`src/rtl/vending_machine.sv`:
```
// Ticket vending machine for a 7-station line: fare, amount due and coin accumulation.
// Optional `change` output is enabled by defining VM_CHANGE_EN.
module vending_machine (
  input  logic       clk,
  input  logic       reset,
  input  logic [2:0] howManyTicket,
  input  logic [2:0] origin,
  input  logic [2:0] destination,
  input  logic [5:0] money,
  output logic [6:0] costOfTicket,
  output logic [6:0] moneyToPay,
  output logic [6:0] totalMoney
`ifdef VM_CHANGE_EN
  ,
  output logic [6:0] change
`endif
);

  typedef enum logic [1:0] {
    SELECT = 2'd0,
    QTY    = 2'd1,
    PAY    = 2'd2,
    DONE   = 2'd3
  } state_e;

  state_e     state_q, state_d;
  logic [6:0] cost_q, cost_d;
  logic [6:0] due_q, due_d;
  logic [6:0] total_q, total_d;
  logic [6:0] change_q, change_d;

  logic [2:0] dist_s;
  logic       trip_ok_s;
  logic [6:0] coin_s;

  // Only 1, 5 and 10 are recognised coins; anything else is worth nothing.
  function automatic logic [6:0] coin_value(input logic [5:0] m);
    logic [6:0] v;
    case (m)
      6'd1:    v = 7'd1;
      6'd5:    v = 7'd5;
      6'd10:   v = 7'd10;
      default: v = 7'd0;
    endcase
    return v;
  endfunction

  assign trip_ok_s = (origin != 3'd0) && (destination != 3'd0) && (origin != destination);
  assign dist_s    = (origin >= destination) ? (origin - destination) : (destination - origin);
  assign coin_s    = coin_value(money);

  always_ff @(posedge clk or posedge reset) begin
    if (reset) begin
      state_q  <= SELECT;
      cost_q   <= 7'd0;
      due_q    <= 7'd0;
      total_q  <= 7'd0;
      change_q <= 7'd0;
    end else begin
      state_q  <= state_d;
      cost_q   <= cost_d;
      due_q    <= due_d;
      total_q  <= total_d;
      change_q <= change_d;
    end
  end

  always_comb begin
    state_d  = state_q;
    cost_d   = cost_q;
    due_d    = due_q;
    total_d  = total_q;
    change_d = change_q;
    case (state_q)
      SELECT: begin
        if (trip_ok_s) begin
          cost_d  = ({4'd0, dist_s} + 7'd1) * 7'd5;
          state_d = QTY;
        end else begin
          state_d = SELECT;
        end
      end
      QTY: begin
        // Count is at most 3, so the product fits in 7 bits (max 105).
        case (howManyTicket)
          3'd1: begin
            due_d   = cost_q;
            state_d = PAY;
          end
          3'd2: begin
            due_d   = {cost_q[5:0], 1'b0};
            state_d = PAY;
          end
          3'd3: begin
            due_d   = cost_q + {cost_q[5:0], 1'b0};
            state_d = PAY;
          end
          default: state_d = QTY;
        endcase
      end
      PAY: begin
        total_d = total_q + coin_s;
        if (total_d >= due_q) begin
          change_d = total_d - due_q;
          state_d  = DONE;
        end else begin
          state_d = PAY;
        end
      end
      DONE: begin
        state_d = DONE;
      end
      default: begin
        state_d = SELECT;
      end
    endcase
  end

  assign costOfTicket = cost_q;
  assign moneyToPay   = due_q;
  assign totalMoney   = total_q;
`ifdef VM_CHANGE_EN
  assign change       = change_q;
`else
  logic unused_change_s;
  assign unused_change_s = ^change_q;
`endif

endmodule

```
`config.mk`:
```
export PLATFORM = ihp-sg13g2
export DESIGN_NAME = vending_machine
export DESIGN_NICKNAME = d
export VERILOG_FILES = /design/src/rtl/vending_machine.sv
export SDC_FILE = /design/constraint.sdc
export NUM_CORES = 1
export LEC_CHECK = 0
export BUFFER_PORTS_ARGS = -buffer_cell sg13g2_buf_2
export CORE_MARGIN = 24
export CORE_UTILIZATION = 35
export DETAILED_ROUTE_END_ITERATION = 7
export PLACE_DENSITY = 0.59
export SLEW_MARGIN = 20
export SYNTH_ARGS = -nofsm -noshare
export SYNTH_HDL_FRONTEND = slang
export SYNTH_SLANG_ARGS = --single-unit
```
`constraint.sdc`:
```
create_clock -name clk -period 4.1 [get_ports clk]
set_clock_uncertainty 0.15 [all_clocks]
set_input_delay 0.615 -clock clk [delete_from_list [all_inputs] [get_ports clk]]
set_output_delay 0.615 -clock clk [all_outputs]
set_load 0.01 [all_outputs]
```
`ihp-sg13g2_excerpts/config.mk`:
```
# From ihp-sg13g2/config.mk (excerpt)
# The design's config.mk overrides what is set with ?=.
export DONT_USE_CELLS += \
sg13g2_lgcp_1 \
sg13g2_sighold \
sg13g2_slgcp_1 \
sg13g2_dfrbp_2
export IO_PLACER_V ?= Metal2
export IO_PLACER_H ?= Metal3
export MIN_ROUTING_LAYER    ?= Metal2
export MAX_ROUTING_LAYER    ?= Metal5
```
`ihp-sg13g2_excerpts/tech.lef`:
```
# From ihp-sg13g2/lef/sg13g2_tech.lef (excerpt)
LAYER Metal1
  TYPE ROUTING ;
  DIRECTION HORIZONTAL ;
  PITCH 0.42 ;
  WIDTH 0.16 ;
END Metal1
LAYER Metal2
  TYPE ROUTING ;
  DIRECTION VERTICAL ;
  PITCH 0.48 ;
  WIDTH 0.20 ;
END Metal2
LAYER Metal3
  TYPE ROUTING ;
  DIRECTION HORIZONTAL ;
  PITCH 0.42 ;
  WIDTH 0.20 ;
END Metal3
LAYER Metal4
  TYPE ROUTING ;
  DIRECTION VERTICAL ;
  PITCH 0.48 ;
  WIDTH 0.20 ;
END Metal4
LAYER Metal5
  TYPE ROUTING ;
  DIRECTION HORIZONTAL ;
  PITCH 0.42 ;
  WIDTH 0.20 ;
END Metal5
# From ihp-sg13g2/lef/sg13g2_stdcell.lef (excerpt)
SITE CoreSite
  CLASS CORE ;
  SIZE 0.48 BY 3.78 ;
END CoreSite
```
`ihp-sg13g2_excerpts/setRC.tcl`:
```
# From ihp-sg13g2/setRC.tcl (excerpt)
# kohm/um and pF/um, for estimates until the routed wires are extracted.
set_layer_rc -layer Metal2 -resistance 2.53519E-03 -capacitance 1.69121E-04
set_layer_rc -layer Metal3 -resistance 1.54329E-03 -capacitance 1.82832E-04
set_layer_rc -layer Metal4 -resistance 6.31424E-04 -capacitance 1.66454E-04
set_layer_rc -layer Metal5 -resistance 6.84051E-04 -capacitance 8.57431E-05
set_wire_rc -signal -resistance 2.07259E-03 -capacitance 1.73072E-04
set_wire_rc -clock -resistance 2.48603E-03 -capacitance 1.44812E-04
```
`ihp-sg13g2_excerpts/cells.lib`:
```
/* Parts of the Liberty data used for synthesis and timing (excerpt, values as in the source). It
   holds, for a selection of cell families, the type with the most total area after synthesis (run
   1). It also covers part of the worst setup path after layout (run 1). Delay tables are given for
   some arcs of that path. Where several tables fit an arc's edges, the slowest sets its delay;
   tables that set no delay on this path are left out. The other tables are samples, cut to their
   first index points. Everything else is left out. */
/* ihp-sg13g2/lib/sg13g2_stdcell_typ_1p20V_25C.lib */
library (sg13g2_stdcell_typ_1p20V_25C) {
  delay_model : table_lookup;
  capacitive_load_unit (1,pf);
  leakage_power_unit : "1pW";
  time_unit : "1ns";
  voltage_unit : "1V";
  nom_temperature : 25;
  nom_voltage : 1.2;
  operating_conditions (sg13g2_stdcell_typ_1p20V_25C) {
    process : 1;
    temperature : 25;
    voltage : 1.2;
  }
  power_lut_template (POWER_7x7ds1) {
    variable_1 : input_transition_time;
    variable_2 : total_output_net_capacitance;
  }
  lu_table_template (TIMING_DELAY_7x7ds1) {
    variable_1 : input_net_transition;
    variable_2 : total_output_net_capacitance;
  }
  power_lut_template (passive_POWER_7x1ds1) {
    variable_1 : input_transition_time;
  }
  cell (sg13g2_a21oi_1) {
    area : 9.072;
    cell_leakage_power : 114.477;
    pin (Y) {
      direction : "output";
      function : "!((A1*A2)+B1)";
    }
    pin (A1) {
      direction : "input";
      capacitance : 0.00301392;
    }
    pin (A2) {
      direction : "input";
      capacitance : 0.00304949;
    }
    pin (B1) {
      direction : "input";
      capacitance : 0.00287829;
    }
  }
  cell (sg13g2_a22oi_1) {
    area : 10.8486;
    pin (Y) {
      direction : "output";
      function : "!((A1*A2)+(B1*B2))";
      timing () {
        related_pin : "B2";
        timing_sense : negative_unate;
        timing_type : combinational;
        when : "(A1 * !A2)";
        cell_rise (TIMING_DELAY_7x7ds1) {
          index_1 ("0.0186, 0.0966, 0.174, 0.3294, 0.6408, 1.263, 2.5074");
          index_2 ("0.001, 0.0234, 0.039, 0.0648, 0.108, 0.18, 0.3");
          values ( \
            "0.0488768, 0.181292, 0.271338, 0.41983, 0.66821, 1.08206, 1.77091", \
            "0.0767183, 0.216653, 0.307048, 0.455959, 0.704842, 1.11851, 1.80894", \
            "0.0944001, 0.250369, 0.341671, 0.49049, 0.739276, 1.15394, 1.84245", \
            "0.118289, 0.310258, 0.410019, 0.563008, 0.81227, 1.22599, 1.91567", \
            "0.150558, 0.4019, 0.523683, 0.69707, 0.958837, 1.37604, 2.06512", \
            "0.191179, 0.527392, 0.684325, 0.902302, 1.20882, 1.66016, 2.35871", \
            "0.240286, 0.68933, 0.902984, 1.18863, 1.58235, 2.12844, 2.91052" \
          );
        }
      }
    }
    pin (A1) {
      direction : "input";
      capacitance : 0.00310361;
    }
    pin (A2) {
      direction : "input";
      capacitance : 0.00309569;
    }
    pin (B1) {
      direction : "input";
      capacitance : 0.00303787;
    }
    pin (B2) {
      direction : "input";
      capacitance : 0.00301539;
    }
  }
  cell (sg13g2_dfrbpq_1) {
    area : 48.9888;
    cell_leakage_power : 510.516;
    pin (Q) {
      direction : "output";
      function : "IQ";
    }
    pin (CLK) {
      direction : "input";
      capacitance : 0.00276968;
      internal_power () {
        rise_power (passive_POWER_7x1ds1) {
          index_1 ("0.0186, 0.0966");
          values ( \
            "0.0110468, 0.0106605" \
          );
        }
      }
    }
    pin (D) {
      direction : "input";
      capacitance : 0.00141962;
    }
    pin (RESET_B) {
      direction : "input";
      capacitance : 0.00508666;
    }
    ff (IQ,IQN) {
      clear : "RESET_B'";
      clocked_on : "CLK";
      next_state : "D";
    }
  }
  cell (sg13g2_mux2_1) {
    area : 18.144;
    pin (X) {
      direction : "output";
      function : "(!S*A0)+(S*A1)";
      timing () {
        related_pin : "S";
        timing_sense : positive_unate;
        timing_type : combinational;
        when : "(!A0 * A1)";
        cell_fall (TIMING_DELAY_7x7ds1) {
          index_1 ("0.0186, 0.0966, 0.174, 0.3294, 0.6408, 1.263, 2.5074");
          index_2 ("0.001, 0.0234, 0.039, 0.0648, 0.108, 0.18, 0.3");
          values ( \
            "0.108231, 0.174103, 0.210186, 0.268315, 0.364718, 0.52482, 0.791297", \
            "0.13872, 0.20482, 0.241274, 0.299409, 0.395742, 0.555853, 0.822246", \
            "0.160688, 0.228133, 0.264794, 0.323126, 0.419581, 0.579726, 0.846489", \
            "0.194421, 0.265247, 0.302119, 0.360774, 0.4575, 0.617735, 0.884337", \
            "0.242293, 0.319649, 0.357619, 0.416473, 0.513441, 0.673999, 0.940927", \
            "0.305747, 0.394415, 0.434667, 0.494957, 0.591891, 0.752426, 1.01931", \
            "0.392534, 0.498699, 0.543199, 0.606752, 0.705641, 0.86717, 1.13446" \
          );
        }
      }
    }
    pin (A0) {
      direction : "input";
      capacitance : 0.00278055;
    }
    pin (A1) {
      direction : "input";
      capacitance : 0.00288461;
    }
    pin (S) {
      direction : "input";
      capacitance : 0.00505031;
    }
  }
  cell (sg13g2_nand2_1) {
    area : 7.2576;
    cell_leakage_power : 81.2456;
    pin (Y) {
      direction : "output";
      function : "!(A*B)";
    }
    pin (A) {
      direction : "input";
      capacitance : 0.00288593;
    }
    pin (B) {
      direction : "input";
      capacitance : 0.00297812;
    }
  }
  cell (sg13g2_o21ai_1) {
    area : 9.072;
    cell_leakage_power : 126.64;
    pin (Y) {
      direction : "output";
      function : "!((A1+A2)*B1)";
      timing () {
        related_pin : "A2";
        timing_sense : negative_unate;
        timing_type : combinational;
        cell_fall (TIMING_DELAY_7x7ds1) {
          index_1 ("0.0186, 0.0966, 0.174, 0.3294, 0.6408, 1.263, 2.5074");
          index_2 ("0.001, 0.0234, 0.039, 0.0648, 0.108, 0.18, 0.3");
          values ( \
            "0.0393224, 0.133673, 0.19786, 0.304057, 0.481726, 0.777599, 1.27088", \
            "0.0625656, 0.168741, 0.233757, 0.340186, 0.518086, 0.81456, 1.30742", \
            "0.0752713, 0.197652, 0.26575, 0.373535, 0.551716, 0.848064, 1.34173", \
            "0.0903018, 0.244209, 0.320506, 0.435625, 0.617644, 0.914489, 1.40805", \
            "0.105905, 0.314431, 0.408094, 0.540585, 0.739224, 1.04678, 1.54334", \
            "0.119384, 0.412472, 0.536391, 0.703169, 0.938571, 1.28172, 1.80436", \
            "0.127418, 0.532428, 0.707497, 0.935265, 1.23622, 1.65535, 2.25106" \
          );
        }
      }
      internal_power () {
        related_pin : "B1";
        rise_power (POWER_7x7ds1) {
          index_1 ("0.0186, 0.0966, 0.174");
          index_2 ("0.001, 0.0234, 0.039");
          values ( \
            "0.00172614, 0.00224959, 0.00224182", \
            "0.00156982, 0.00200902, 0.00204874", \
            "0.00172095, 0.00186158, 0.00200056" \
          );
        }
      }
    }
    pin (A1) {
      direction : "input";
      capacitance : 0.00337155;
    }
    pin (A2) {
      direction : "input";
      capacitance : 0.0033406;
    }
    pin (B1) {
      direction : "input";
      capacitance : 0.00320963;
    }
  }
}
```
# --- Yosys cells after proc, flatten, opt, wreduce, memory -nomap -nowiden ---
# Index checks and enable logic that the tools add are counted.
totals:
  out_inout_bits: 21
  register_bits: 23
  wordCells: 38
  in_bits: 17
classes:
  eq_ne: 10
  muxes: 7
  n_reduce_logical: 9
  mul: 1
  order_cmp: 2
  add_sub_neg: 5
ops:
  columns: ["op", "count"]
  rows:
  - ["$pmux W7 S3", 1]
  - ["$add A7 B7 Y7", 2]
  - ["$pmux W4 S3", 1]
  - ["$reduce_bool A3 Y1", 3]
  - ["$pmux W2 S4", 1]
  - ["$ge A7 B7 Y1", 1]
  - ["$mul A4 B3 Y7 const B", 1]
  - ["$eq A3 B2 Y1 const B", 2]
  - ["$eq A6 B1 Y1 const B", 1]
  - ["$eq A6 B3 Y1 const B", 1]
  - ["$eq A6 B4 Y1 const B", 1]
  - ["$sub A3 B3 Y3", 2]
  - ["$add A3 B1 Y4 const B", 1]
  - ["$eq A2 B2 Y1 const B", 2]
  - ["$reduce_and A2 Y1", 2]
  - ["$eq A3 B1 Y1 const B", 1]
  - ["$ge A3 B3 Y1", 1]
  - ["$mux W3", 1]
  - ["$ne A3 B3 Y1", 1]
  - ["$reduce_or A3 Y1", 1]
  - ["$eq A2 B1 Y1 const B", 1]
  - ["$logic_and A1 B1 Y1", 2]
  - ["$logic_not A2 Y1", 1]
  - ["$mux W1", 2]
  - ["$mux W2", 1]

# --- Logic depth before layout (Yosys ltp) ---
# Gate-level depths: netlist (run 1).
logic_depth:
  ltp_word: 6
  mapped_depth: 12

# --- Worst setup path after synthesis (run 1) ---
# No wires, ideal clock.
synth_path:
  path_type: "input port to flip-flop"
  startpoint: "in money[0]"
  endpoint: "reg state_q[0]"
  n_path_buf: 2
  setup_time_ns: 0.126
  path_slack_ns: 2.047
  cell_stages: 12
  arrival_ns: 1.777
  required_ns: 3.824
  cell_sequence: "nor2b_2 > and2_1 > buf_8 > a21o_1 > a22oi_1 > buf_4 > mux2_1 > a221oi_1 > or3_1 > nand2_2 > o21ai_1 > a22oi_1"
synth_between:
  elab_chain_len: 6
synth_rtl:
  columns: ["item", "line_no", "text"]
  rows:
  - ["from (decl)", "9", "input logic [5:0] money,"]
  - ["$eq A6 B4 Y1 (tied with other cells)", "39", "case (m)"]
  - ["$pmux W4 S3 (*)", "39", null]
  - ["$add A7 B7 Y7 (*)", "102", "total_d = total_q + coin_s;"]
  - ["$ge A7 B7 Y1 (*)", "103", "if (total_d >= due_q) begin"]
  - ["$mux W1 (*)", "103", null]
  - ["$pmux W2 S4 (*)", "74", "case (state_q)"]
  - ["net state_d[0]", "26", "state_e state_q, state_d;"]
  - ["to (signal assigned)", "60", "state_q <= state_d;"]
  - ["to (decl)", "26", null]
# The timed path passes the listed nets; every way through them passes the cells marked *.
# A chain may end at the register's enable or synchronous reset.

# --- Worst setup path after layout (run 1) ---
layout_path:
  startpoint: "in money[3]"
  endpoint: "reg state_q[0]"
# The elaborated chain is that of the path after synthesis.

# --- Cells and area after synthesis (run 1), for the excerpt's cell types ---
synth_cell_usage:
  columns: ["cell_type", "count", "area_um2"]
  rows:
  - ["dfrbpq_1", 22, 1077.8]
  - ["o21ai_1", 38, 344.7]
  - ["nand2_1", 33, 239.5]
  - ["a21oi_1", 23, 208.7]
  - ["mux2_1", 10, 181.4]
  - ["a22oi_1", 12, 130.2]
  - ["other types (31)", 151, 1493.3]
  - ["total", 289, 3675.5]

# --- Cell delays on the worst setup path of the routed design (run 1) ---
# Extracted parasitics: loads include the wires, and delays are computed at the effective capacitance, not at the whole load.
layout_launch:
  path_type: "input port to flip-flop"
  input_arrival_ns: 0.6150
layout_arcs:
  columns: ["cell_type", "arc", "edge_in_out", "wire_delay_in_ns", "in_slew_ns", "fanout", "load_pF", "cell_delay_ns"]
  rows:
  - ["buf_2", "A -> X", "fall -> fall", 0.0001, 0.0002, 2, 0.0119, 0.0670]
  - ["nor3_2", "A -> Y", "fall -> rise", 0.0001, 0.0300, 4, 0.0158, 0.1395]
  - ["and2_1", "B -> X", "rise -> rise", 0.0001, 0.1295, 7, 0.0310, 0.2020]
  - ["a21o_1", "A2 -> X", "rise -> rise", 0.0002, 0.1334, 1, 0.0046, 0.1410]
  - ["a22oi_1", "A2 -> Y", "rise -> fall", 0.0000, 0.0375, 4, 0.0180, 0.1288]
  - ["buf_1", "A -> X", "fall -> fall", 0.0002, 0.1475, 8, 0.0317, 0.1746]
  - ["mux2_1", "S -> X", "fall -> fall", 0.0002, 0.1046, 2, 0.0084, 0.1627]
  - ["and2_2", "B -> X", "fall -> fall", 0.0001, 0.0490, 1, 0.0049, 0.0955]
  - ["a221oi_1", "B1 -> Y", "fall -> rise", 0.0000, 0.0245, 2, 0.0103, 0.1805]
  - ["o21ai_1", "A2 -> Y", "rise -> fall", 0.0002, 0.1896, 1, 0.0028, 0.0867]
  - ["nor2b_1", "B_N -> Y", "fall -> fall", 0.0000, 0.0479, 1, 0.0034, 0.0774]
  - ["a22oi_1", "B2 -> Y", "fall -> rise", 0.0000, 0.0312, 1, 0.0022, 0.0605]
layout_capture:
  arrival_ns: 2.1326
  required_ns: 4.0196
  path_slack_ns: 1.8870

==> metrics.cfg, run 1 <==
[global_routing]
antenna_found_initial = 0
track_usage_pct = 4.65
grt_pass1_vias = 2086
overflow = 0
grt_pass1_wl_mm = 12.3
grt_max_degree = 9

[finish]
seq_area_sq_um = 1080
multi_input_area_sq_um = 2360
final_area_sq_um = 4040
syn2layout_area_growth_pct = 9.87
n_fill_cell = 671
nets = 349
antennaDiodeCount = 0
drive_gt1_share_pct = 15.7

[place]
port_buffers = 36
hpwlAfterDp_mm = 6.22
dp_slack_ns = 1.69
gp_congestion = 0.514
placed_area_sq_um = 3960

[clock_tree]
hold_buffers = 0
cts_resized = 0
tritoncts = done
cts-htree-levels = 2
cts_setup_buffers = 0
clock_sinks = 22
clockRootBuffer = buf_4
clkLatencyLatePin_ns = 0.19
cts_made_buffers = 5
path_clk_slew_ns = 0.05
cts_buffer_depth = 2

[power]
p_leak_nw = 386
ir_worst_vdd_uv = 1280
p_per_area_nw_per_um2 = 244

[detailed_routing]
wl_mm = 7.69
drtAntennaViolNets = 0
drc_errors = 0
post_drt_wl_per_cell_um = 23.2
routed_via_density = 6.25
vias = 2075
drtIter0Drc = 138
first_pass_iters = 4

[sta]
max_freq_mhz = 452
hold_viol_final = 0
setup_ws_ns = 1.89
rsz0062_at_grt = no
period_minus_slack_ns = 2.21
relSlewSlack_pct = 84.9
fin_tns_setup_ns = 0
finalSetupViolCount = 0
drv_fanout = 0
post-route-period-util_pct = 54.0
worst_slew_pin_slew_ns = 0.380
finalMaxSlewViolations = 0

[worst_setup_path]
cp.arrival_ns = 2.13
cp-end-kind = flip-flop
cp.required_ns = 4.02
crit_type = in2reg
worst-path-max-fanout = 8
cp-start-kind = input pin

[floorplanning]
coreArea_sq_um = 10000
dieArea_sq_um = 22600
io_pins = 38
rows = 26
dieHeight_um = 150
initial_core_util_pct = 36.6
nWellTaps = 0
fp.dieW_um = 150

[min_path]
hold_class = reg2reg

[run]
drv_cap = 0

[logic_synthesis]
syn_inst = 289
synth_area_sq_um = 3680
synthSimpleGateAreaFrac_pct = 31.2
yosys_warnings = 1
synth-compound-area-share_pct = 22.7
ys_types = 37
syn_nets = 306
ys_seq_elements = 22
synth_xor_area_share_pct = 4.74
yosysSeqAreaShare_pct = 29.3
synth_comb_area_leader = simple AND/OR/NAND/NOR gates
synth_area_per_cell_sq_um = 12.7
synthMuxAreaShare_pct = 5.48
synth-main-ff-cell = dfrbpq_1

[run_status]
status = completed

## worst max-delay path, stage by stage
cell,delay (ns)
buf_2,0.07
nor3_2,0.14
and2_1,0.20
a21o_1,0.14
a22oi_1,0.13
buf_1,0.17
mux2_1,0.16
and2_2,0.10
a221oi_1,0.18
o21ai_1,0.09
nor2b_1,0.08
a22oi_1,0.06
## report_power, final
group          total [W]  internal, W  switching [W]
sequential      0.000475     0.000403      0.0000728
clock          0.0000972    0.0000465      0.0000504
combinational   0.000415     0.000192       0.000223
total           0.000987     0.000641       0.000346
## synth_stat cells, types with 2 or more instances
cell,instances,share of area [%]
o21ai_1,38,9.4
nand2_1,33,6.5
nor2_1,24,4.7
a21oi_1,23,5.7
dfrbpq_1,22,29
inv_1,14,2.1
nand3_1,13,3.2
a22oi_1,12,3.5
nand2b_1,12,3.0
nor2b_1,12,3.0
buf_1,10,2.0
mux2_1,10,4.9
xnor2_1,9,3.6
or2_1,8,2.0
nor3_1,7,1.7
a221oi_1,5,2.0
a21o_1,4,1.4
and2_1,3,0.74
nand4_1,3,0.89
xor2_1,3,1.2
and4_1,2,0.79
buf_4,2,0.79
buf_8,2,1.3
nand3b_1,2,0.69
nor3_2,2,0.89
nor4_1,2,0.59
or3_1,2,0.69
## routing by layer
metal / vias up / part of all wire, % / global-route usage (%) / routed length [um]
Metal5: - / 0 / 0 / 0
Metal3: 48 / 43 / 6.98 / 3340
Metal1: 1110 / - / - / -
Metal2: 917 / 53 / 12.3 / 4100
Metal4: 0 / 3.3 / 0 / 251
## stage by stage
step	cells	utilization (%)	hold slack [ns]	total power, W
CTS	332	40.2	0.195	0.000997
finish	332	40.2	0.187	0.000987
global route	332	40.2	0.205	0.00107
global placement	325	39.4	0.176	0.000895
detailed placement	325	39.4	0.179	0.000899
floorplan	289	-	0.154	0.000759
## placed cells by master (no fill, tap or decap), types with 3 or more instances in the layout
| cell | netlist | layout |
|---|---|---|
| nand3_1 | 13 | 13 |
| nand2_1 | 33 | 33 |
| buf_2 | 0 | 36 |
| mux2_1 | 10 | 10 |
| dfrbpq_1 | 22 | 22 |
| xnor2_1 | 9 | 9 |
| nor2_1 | 24 | 24 |
| a21oi_1 | 23 | 23 |
| xor2_1 | 3 | 3 |
| nand2b_1 | 12 | 12 |
| o21ai_1 | 38 | 38 |
| nand4_1 | 3 | 3 |
| and2_1 | 3 | 3 |
| nor3_1 | 7 | 7 |
| inv_1 | 14 | 16 |
| nor2b_1 | 12 | 12 |
| a221oi_1 | 5 | 5 |
| buf_4 | 2 | 5 |
| buf_1 | 10 | 14 |
| or2_1 | 8 | 8 |
| a21o_1 | 4 | 4 |
| a22oi_1 | 12 | 12 |
## worst paths after layout
kind / start / end / slack [ns] / cells past startpoint
max: money[3] / state_q[0]$_DFF_PP0_ / 1.89 / 12
min: moneyToPay[4]$_DFFE_PP0P_ / moneyToPay[4]$_DFFE_PP0P_ / 0.19 / 1
max in group asynchronous: reset / moneyToPay[1]$_DFFE_PP0P_ / 2.62 / 4
min reg2reg: moneyToPay[4]$_DFFE_PP0P_ / moneyToPay[4]$_DFFE_PP0P_ / 0.19 / 1
max reg2reg: totalMoney[2]$_DFFE_PP0P_ / state_q[0]$_DFF_PP0_ / 2.18 / 11
min in group asynchronous: reset / totalMoney[6]$_DFFE_PP0P_ / 0.65 / 2
## state kept, by name, indices dropped and copies added, names as in the netlist
| signal | flops |
|---|---|
| costOfTicket | 6 |
| totalMoney | 7 |
| state_q | 2 |
| moneyToPay | 7 |
## area by class of cell
class,instances,share of cell area (%)
clock buffer,5,1.80
clock inverter,2,0.270
inverter,15,2.07
multi-input combinational,237,58.4
sequential,22,26.7
tie,1,0.180
timing repair buffer,50,10.6
## cells by family (layout without fill, tap and decap cells)
group / after synthesis / count (layout)
simple gates: 130 / 130
mux: 11 / 11
buf+inv: 29 / 72
xor+xnor: 12 / 12
flops: 22 / 22
compound gates: 84 / 84
other cells: 1 / 1
Note: power is estimated with default switching activity, not from simulation.
==> inputs of run 2 (changes only) <==
==> constraint.sdc (replaced) <==
create_clock -name clk -period 2.2 [get_ports clk]
set_clock_uncertainty 0.15 [all_clocks]
set_input_delay 0.33 -clock clk [delete_from_list [all_inputs] [get_ports clk]]
set_output_delay 0.33 -clock clk [all_outputs]
set_load 0.01 [all_outputs]
==> run 2 against run 1 <==
  * First-iteration DRC count fell by 5.1%
  * Worst hold slack improved by 0.0015 ns
  * Design area rose by 0.76%
  * Wire length rose by 1.3%
  * Power rose by 87%
  * Via count rose by 1.4%
  * Critical path depth fell by 2
  * Sequential power rose by 87%
  * Flip-flop and latch count did not move
  * Setup slack got worse by 1.6 ns
  * Clock power rose by 86%
  * Global-route usage barely moved
==> metrics.cfg, run 2 (synthesis gave the netlist of run 1 again) <==
[sta]
post-route-period-util_pct = 85.2
drv_fanout = 0  ; unchanged
fin_tns_setup_ns = 0  ; unchanged
relSlewSlack_pct = 79.7  ; -5.2 points
finalMaxSlewViolations = 0  ; unchanged
hold_viol_final = 0  ; unchanged
rsz0062_at_grt = no
whs_ns = 0.189  ; +0.00149 ns
setup_ws_ns = 0.327  ; -1.56 ns
worst_slew_pin_slew_ns = 0.510  ; +0.130 ns
max_freq_mhz = 534
finalSetupViolCount = 0  ; unchanged
period_minus_slack_ns = 1.87

[floorplanning]
io_pins = 38  ; unchanged
coreArea_sq_um = 10000  ; unchanged
fp.dieW_um = 150  ; unchanged
initial_core_util_pct = 36.6  ; unchanged
rows = 26  ; unchanged
nWellTaps = 0  ; unchanged
dieArea_sq_um = 22600  ; unchanged
dieHeight_um = 150  ; unchanged

[min_path]
hold_class = reg2reg
whs_endpoint = totalMoney[6]$_DFFE_PP0P_
worstHoldStart = totalMoney[6]$_DFFE_PP0P_
hold_depth = 1  ; unchanged

[worst_setup_path]
cp-start-kind = flip-flop
rr_endpoint = state_q[0]$_DFF_PP0_
crit_path_top_delay_cell = a22oi_1
r2r_start = totalMoney[2]$_DFFE_PP0P_
cpPeakStageDelay_ns = 0.29  ; +0.09 ns
crit_cells = 10  ; -2
reg2regPathDepth = 10  ; -1
cp.required_ns = 2.12  ; -1.90 ns
cp-end-kind = flip-flop
regToRegSetupSlack_ns = 0.33  ; -1.85 ns
crit_type = reg2reg
critical_path.top_delay_family = compound AO/OA/AOI/OAI gates
cp.arrival_ns = 1.80  ; -0.33 ns
path_cells = nor2_1, o21ai_1, a21o_1, a22oi_1, mux2_1, and2_2, a221oi_1, o21ai_1, nor2b_1, a22oi_1
worst-path-max-fanout = 8  ; unchanged
critPathBufInv = 0  ; -2

[detailed_routing]
drtAntennaViolNets = 0  ; unchanged
wl_mm = 7.79  ; +1.3%
vias = 2105  ; +1.4%
drtIter0Drc = 131  ; -5.1%
post_drt_wl_per_cell_um = 23.2  ; +0.11%
drc_errors = 0  ; unchanged
routed_via_density = 6.26  ; +0.24%
first_pass_iters = 4  ; unchanged

[clock_tree]
cts_buffer_depth = 2  ; unchanged
cts_made_buffers = 5  ; unchanged
tritoncts = done
cts-htree-levels = 2  ; unchanged
clockRootBuffer = buf_4
clock_sinks = 22  ; unchanged
cts_resized = 0  ; unchanged
clkLatencyLatePin_ns = 0.20  ; about the same
hold_buffers = 0  ; unchanged
cts_setup_buffers = 0  ; unchanged
path_clk_slew_ns = 0.05  ; about the same

[run_status]
status = completed

[global_routing]
grt_busiest_layer = Metal2
globalRoutemetal3Util_pct = 6.80  ; -0.17 points
track_usage_pct = 4.65  ; about the same
metal4_usage_pct = 0.0618  ; +0.062 points
grtUsagemetal2_pct = 12.4  ; +0.14 points
overflow = 0  ; unchanged
grt_max_degree = 9  ; unchanged
grt_pass1_wl_mm = 12.3  ; about the same
grt_pass1_vias = 2070  ; -0.77%
antenna_found_initial = 0  ; unchanged

[power]
ir_worst_vdd_uv = 3640  ; +190%
p_leak_nw = 383  ; -0.68%
p_per_area_nw_per_um2 = 452  ; +85%
finalPower_w = 0.00184  ; +87%

[place]
gp_congestion = 0.521  ; +1.4%
dp_slack_ns = 0.156  ; -1.54 ns
port_buffers = 36  ; unchanged
hpwlAfterDp_mm = 6.21  ; -0.11%

[finish]
drive_gt1_share_pct = 15.8  ; +0.11 points
mostFrequentLayoutCells = o21ai_1, buf_2, nand2_1
syn2layout_area_growth_pct = 10.7
antennaDiodeCount = 0  ; unchanged
final_common_cell = o21ai_1
nets = 353  ; +1.1%

[run]
drv_cap = 0  ; unchanged

run 2: through the flow:
step | std cells | util (%) | area [sq um]
floorplan | 289 | - | 3680
global placement | 329 | 39.7 | 3990
detailed placement | 329 | 39.7 | 3990
CTS | 336 | 40.5 | 4070
global route | 336 | 40.5 | 4070
finish | 336 | 40.5 | 4070
run 2: how the worst max path moves through the flow:
stage / start / endpoint / slack, ns
after floorplan: money[0] / state_q[0]$_DFF_PP0_ / 0.43
after global placement: money[0] / state_q[0]$_DFF_PP0_ / 0.18
after detailed placement: money[0] / state_q[0]$_DFF_PP0_ / 0.16
after CTS: totalMoney[2]$_DFFE_PP0P_ / state_q[0]$_DFF_PP0_ / 0.34
after global routing: totalMoney[2]$_DFFE_PP0P_ / state_q[0]$_DFF_PP0_ / 0.20
final: totalMoney[2]$_DFFE_PP0P_ / state_q[0]$_DFF_PP0_ / 0.33
run 2: metal layers:
| metal | vias to the layer above | routed length, um |
|---|---|---|
| Metal1 | 1116 | - |
| Metal4 | 0 | 176 |
| Metal3 | 42 | 3410 |
| Metal5 | - | 0 |
| Metal2 | 947 | 4210 |
run 2: worst register-to-register path, stage by stage (launching register included):
cell      delay (ns)
dfrbpq_1        0.26
nor2_1          0.10
o21ai_1         0.09
a21o_1          0.13
a22oi_1         0.29
mux2_1          0.25
and2_2          0.09
a221oi_1        0.17
o21ai_1         0.09
nor2b_1         0.08
a22oi_1         0.06
run 2: final cells by class:
type                            count  area, sq um
Tie cell                            1         7.26
Timing Repair Buffer               54          459
Clock buffer                        5         72.6
Fill cell                         678         5980
Clock inverter                      2         10.9
Multi-Input combinational cell    237         2360
Inverter                           15         83.5
Sequential cell                    22         1080
run 2: report_power, final:
part | internal (W) | switching [W]
Clock | 0.0000866 | 0.0000938
Combinational | 0.000359 | 0.000415
Sequential | 0.000750 | 0.000136
==> inputs of run 3 (changes only) <==
--- a/config.mk
+++ b/config.mk
@@ -10,6 +10,7 @@
 export CORE_UTILIZATION = 35
 export DETAILED_ROUTE_END_ITERATION = 7
 export PLACE_DENSITY = 0.59
+export RECOVER_POWER = 100
 export SLEW_MARGIN = 20
 export SYNTH_ARGS = -nofsm -noshare
 export SYNTH_HDL_FRONTEND = slang
==> run 3 against run 2 <==
  * Critical path depth up 1
  * Clock power about the same
  * Final cell count unchanged
  * Setup slack worse by 0.066 ns
  * Fmax down 3.4%
  * Largest power group unchanged
  * Critical endpoint unchanged
  * First-iteration DRC count up 2.3%
  * Flip-flop and latch count unchanged
  * Core utilization down 0.51 points
  * Non-clock buffer count unchanged
  * Global-route usage unchanged
  * Largest cell class unchanged
  * Sequential power about the same
==> metrics.cfg, run 3 (synthesis gave the netlist of run 1 again) <==
[run_status]
status = completed

[worst_setup_path]
regToRegSetupSlack_ns = 0.32  ; about the same
cp.arrival_ns = 1.86  ; +0.06 ns
rr_endpoint = state_q[0]$_DFF_PP0_
cp.required_ns = 2.12  ; about the same
critPathBufInv = 1  ; +1
critical_path.top_delay_family = compound AO/OA/AOI/OAI gates
cp-start-kind = input pin
worst-path-max-fanout = 8  ; unchanged
crit_type = in2reg
cpPeakStageDelay_ns = 0.22  ; -0.07 ns
cp-end-kind = flip-flop
cp_common_cell = a22oi_1
reg2regPathDepth = 10  ; unchanged
r2r_start = totalMoney[2]$_DFFE_PP0P_
crit_path_top_delay_cell = and2_1
crit_cells = 11  ; +1
path_cells = buf_1, nor3_1, and2_1, a21o_1, a22oi_1, mux2_1, and2_2, a221oi_1, o21ai_1, nor2b_1, a22oi_1

[global_routing]
antenna_found_initial = 0  ; unchanged
track_usage_pct = 4.65  ; unchanged
grt_pass1_wl_mm = 12.3  ; unchanged
grt_max_degree = 9  ; unchanged
grt_pass1_vias = 2070  ; unchanged
overflow = 0  ; unchanged

[finish]
antennaDiodeCount = 0  ; unchanged
nets = 353  ; unchanged
final_area_sq_um = 4020  ; -1.2%
mostFrequentLayoutCells = buf_1, o21ai_1, nand2_1
drive_gt1_share_pct = 8.33  ; -7.4 points
syn2layout_area_growth_pct = 9.33
final_common_cell = buf_1

[floorplanning]
fp.dieW_um = 150  ; unchanged
coreArea_sq_um = 10000  ; unchanged
io_pins = 38  ; unchanged
dieHeight_um = 150  ; unchanged
initial_core_util_pct = 36.6  ; unchanged
rows = 26  ; unchanged
dieArea_sq_um = 22600  ; unchanged
nWellTaps = 0  ; unchanged

[detailed_routing]
drc_errors = 0  ; unchanged
first_pass_iters = 4  ; unchanged
metal2_length_mm = 4.19  ; -0.38%
vias = 2106  ; +0.048%
routed_via_density = 6.27  ; about the same
metal3WireLength_mm = 3.40  ; -0.15%
wl_metal4_um = 174  ; -1.1%
wl_mm = 7.77  ; -0.28%
drtIter0Drc = 134  ; +2.3%
drtAntennaViolNets = 0  ; unchanged
post_drt_wl_per_cell_um = 23.1  ; -0.28%

[place]
placed_area_sq_um = 3990  ; unchanged
hpwlAfterDp_mm = 6.21  ; unchanged
gp_congestion = 0.521  ; unchanged
dp_slack_ns = 0.156  ; unchanged
port_buffers = 36  ; unchanged

[clock_tree]
path_clk_slew_ns = 0.05  ; about the same
clockRootBuffer = buf_4
cts_setup_buffers = 0  ; unchanged
tritoncts = done
hold_buffers = 0  ; unchanged
cts-htree-levels = 2  ; unchanged
cts_buffer_depth = 2  ; unchanged
clkLatencyLatePin_ns = 0.20  ; about the same
cts_resized = 0  ; unchanged
clock_sinks = 22  ; unchanged
cts_made_buffers = 5  ; unchanged

[sta]
post-route-period-util_pct = 88.1  ; +3.0 points
drv_fanout = 0  ; unchanged
hold_viol_final = 0  ; unchanged
period_minus_slack_ns = 1.94  ; +0.0659 ns
max_freq_mhz = 516  ; -3.4%
relSlewSlack_pct = 79.7  ; about the same
finalMaxSlewViolations = 0  ; unchanged
rsz0062_at_grt = no
fin_tns_setup_ns = 0  ; unchanged
worst_slew_pin_slew_ns = 0.509  ; -0.00102 ns
finalSetupViolCount = 0  ; unchanged
setup_ws_ns = 0.261  ; -0.0659 ns

[min_path]
hold_class = reg2reg
whs_endpoint = moneyToPay[6]$_DFFE_PP0P_
worstHoldStart = moneyToPay[6]$_DFFE_PP0P_
hold_depth = 2  ; +1

[power]
ir_worst_vdd_uv = 3010  ; -17%
p_leak_nw = 384  ; +0.12%
p_per_area_nw_per_um2 = 451  ; -0.43%
finalPower_w = 0.00181  ; -1.7%

[run]
drv_cap = 0  ; unchanged

run 3: final cells by class:
cell class              count  area [sq um]
flip-flops and latches     22          1080
clock inverters             2          10.9
fillers                   686          6030
clock buffers               5          72.6
inverters                  15          83.5
multi-input cells         237          2350
tie cells                   1          7.26
repair buffers             54           415
run 3: per-stage QoR:
| step | hold WS, ns | util [%] | cells |
|---|---|---|---|
| 2_1_floorplan | 0.154 | - | 289 |
| 3_3_place_gp | 0.179 | 39.7 | 329 |
| 3_5_place_dp | 0.181 | 39.7 | 329 |
| 4_1_cts | 0.197 | 40.5 | 336 |
| 5_1_grt | 0.219 | 40.0 | 336 |
| 6_report | 0.187 | 40.0 | 336 |
run 3: metal layers:
metal | part of all wire [%] | vias up | global-route usage (%)
Metal5 | 0 | - | 0
Metal4 | 2.2 | 0 | 0.0618
Metal3 | 44 | 51 | 6.80
Metal2 | 54 | 940 | 12.4
Metal1 | - | 1115 | -
run 3: how the worst max path moves through the flow:
stage | slack, ns | to | startpoint
after floorplan | 0.43 | state_q[0]$_DFF_PP0_ | money[0]
after global placement | 0.18 | state_q[0]$_DFF_PP0_ | money[0]
after detailed placement | 0.16 | state_q[0]$_DFF_PP0_ | money[0]
after CTS | 0.34 | state_q[0]$_DFF_PP0_ | totalMoney[2]$_DFFE_PP0P_
after global routing | 0.14 | state_q[0]$_DFF_PP0_ | money[3]
final | 0.26 | state_q[0]$_DFF_PP0_ | money[3]
run 3: tightest hold or removal path: stages, from the launching register on:
cell	delay [ns]
dfrbpq_1	0.21
nand2b_1	0.05
o21ai_1	0.04
run 3: report_power, final:
part / total, W / switching, W / internal (W)
clock network: 0.000181 / 0.0000942 / 0.0000866
registers: 0.000884 / 0.000134 / 0.000750
logic: 0.000746 / 0.000415 / 0.000331
total: 0.00181 / 0.000642 / 0.00117
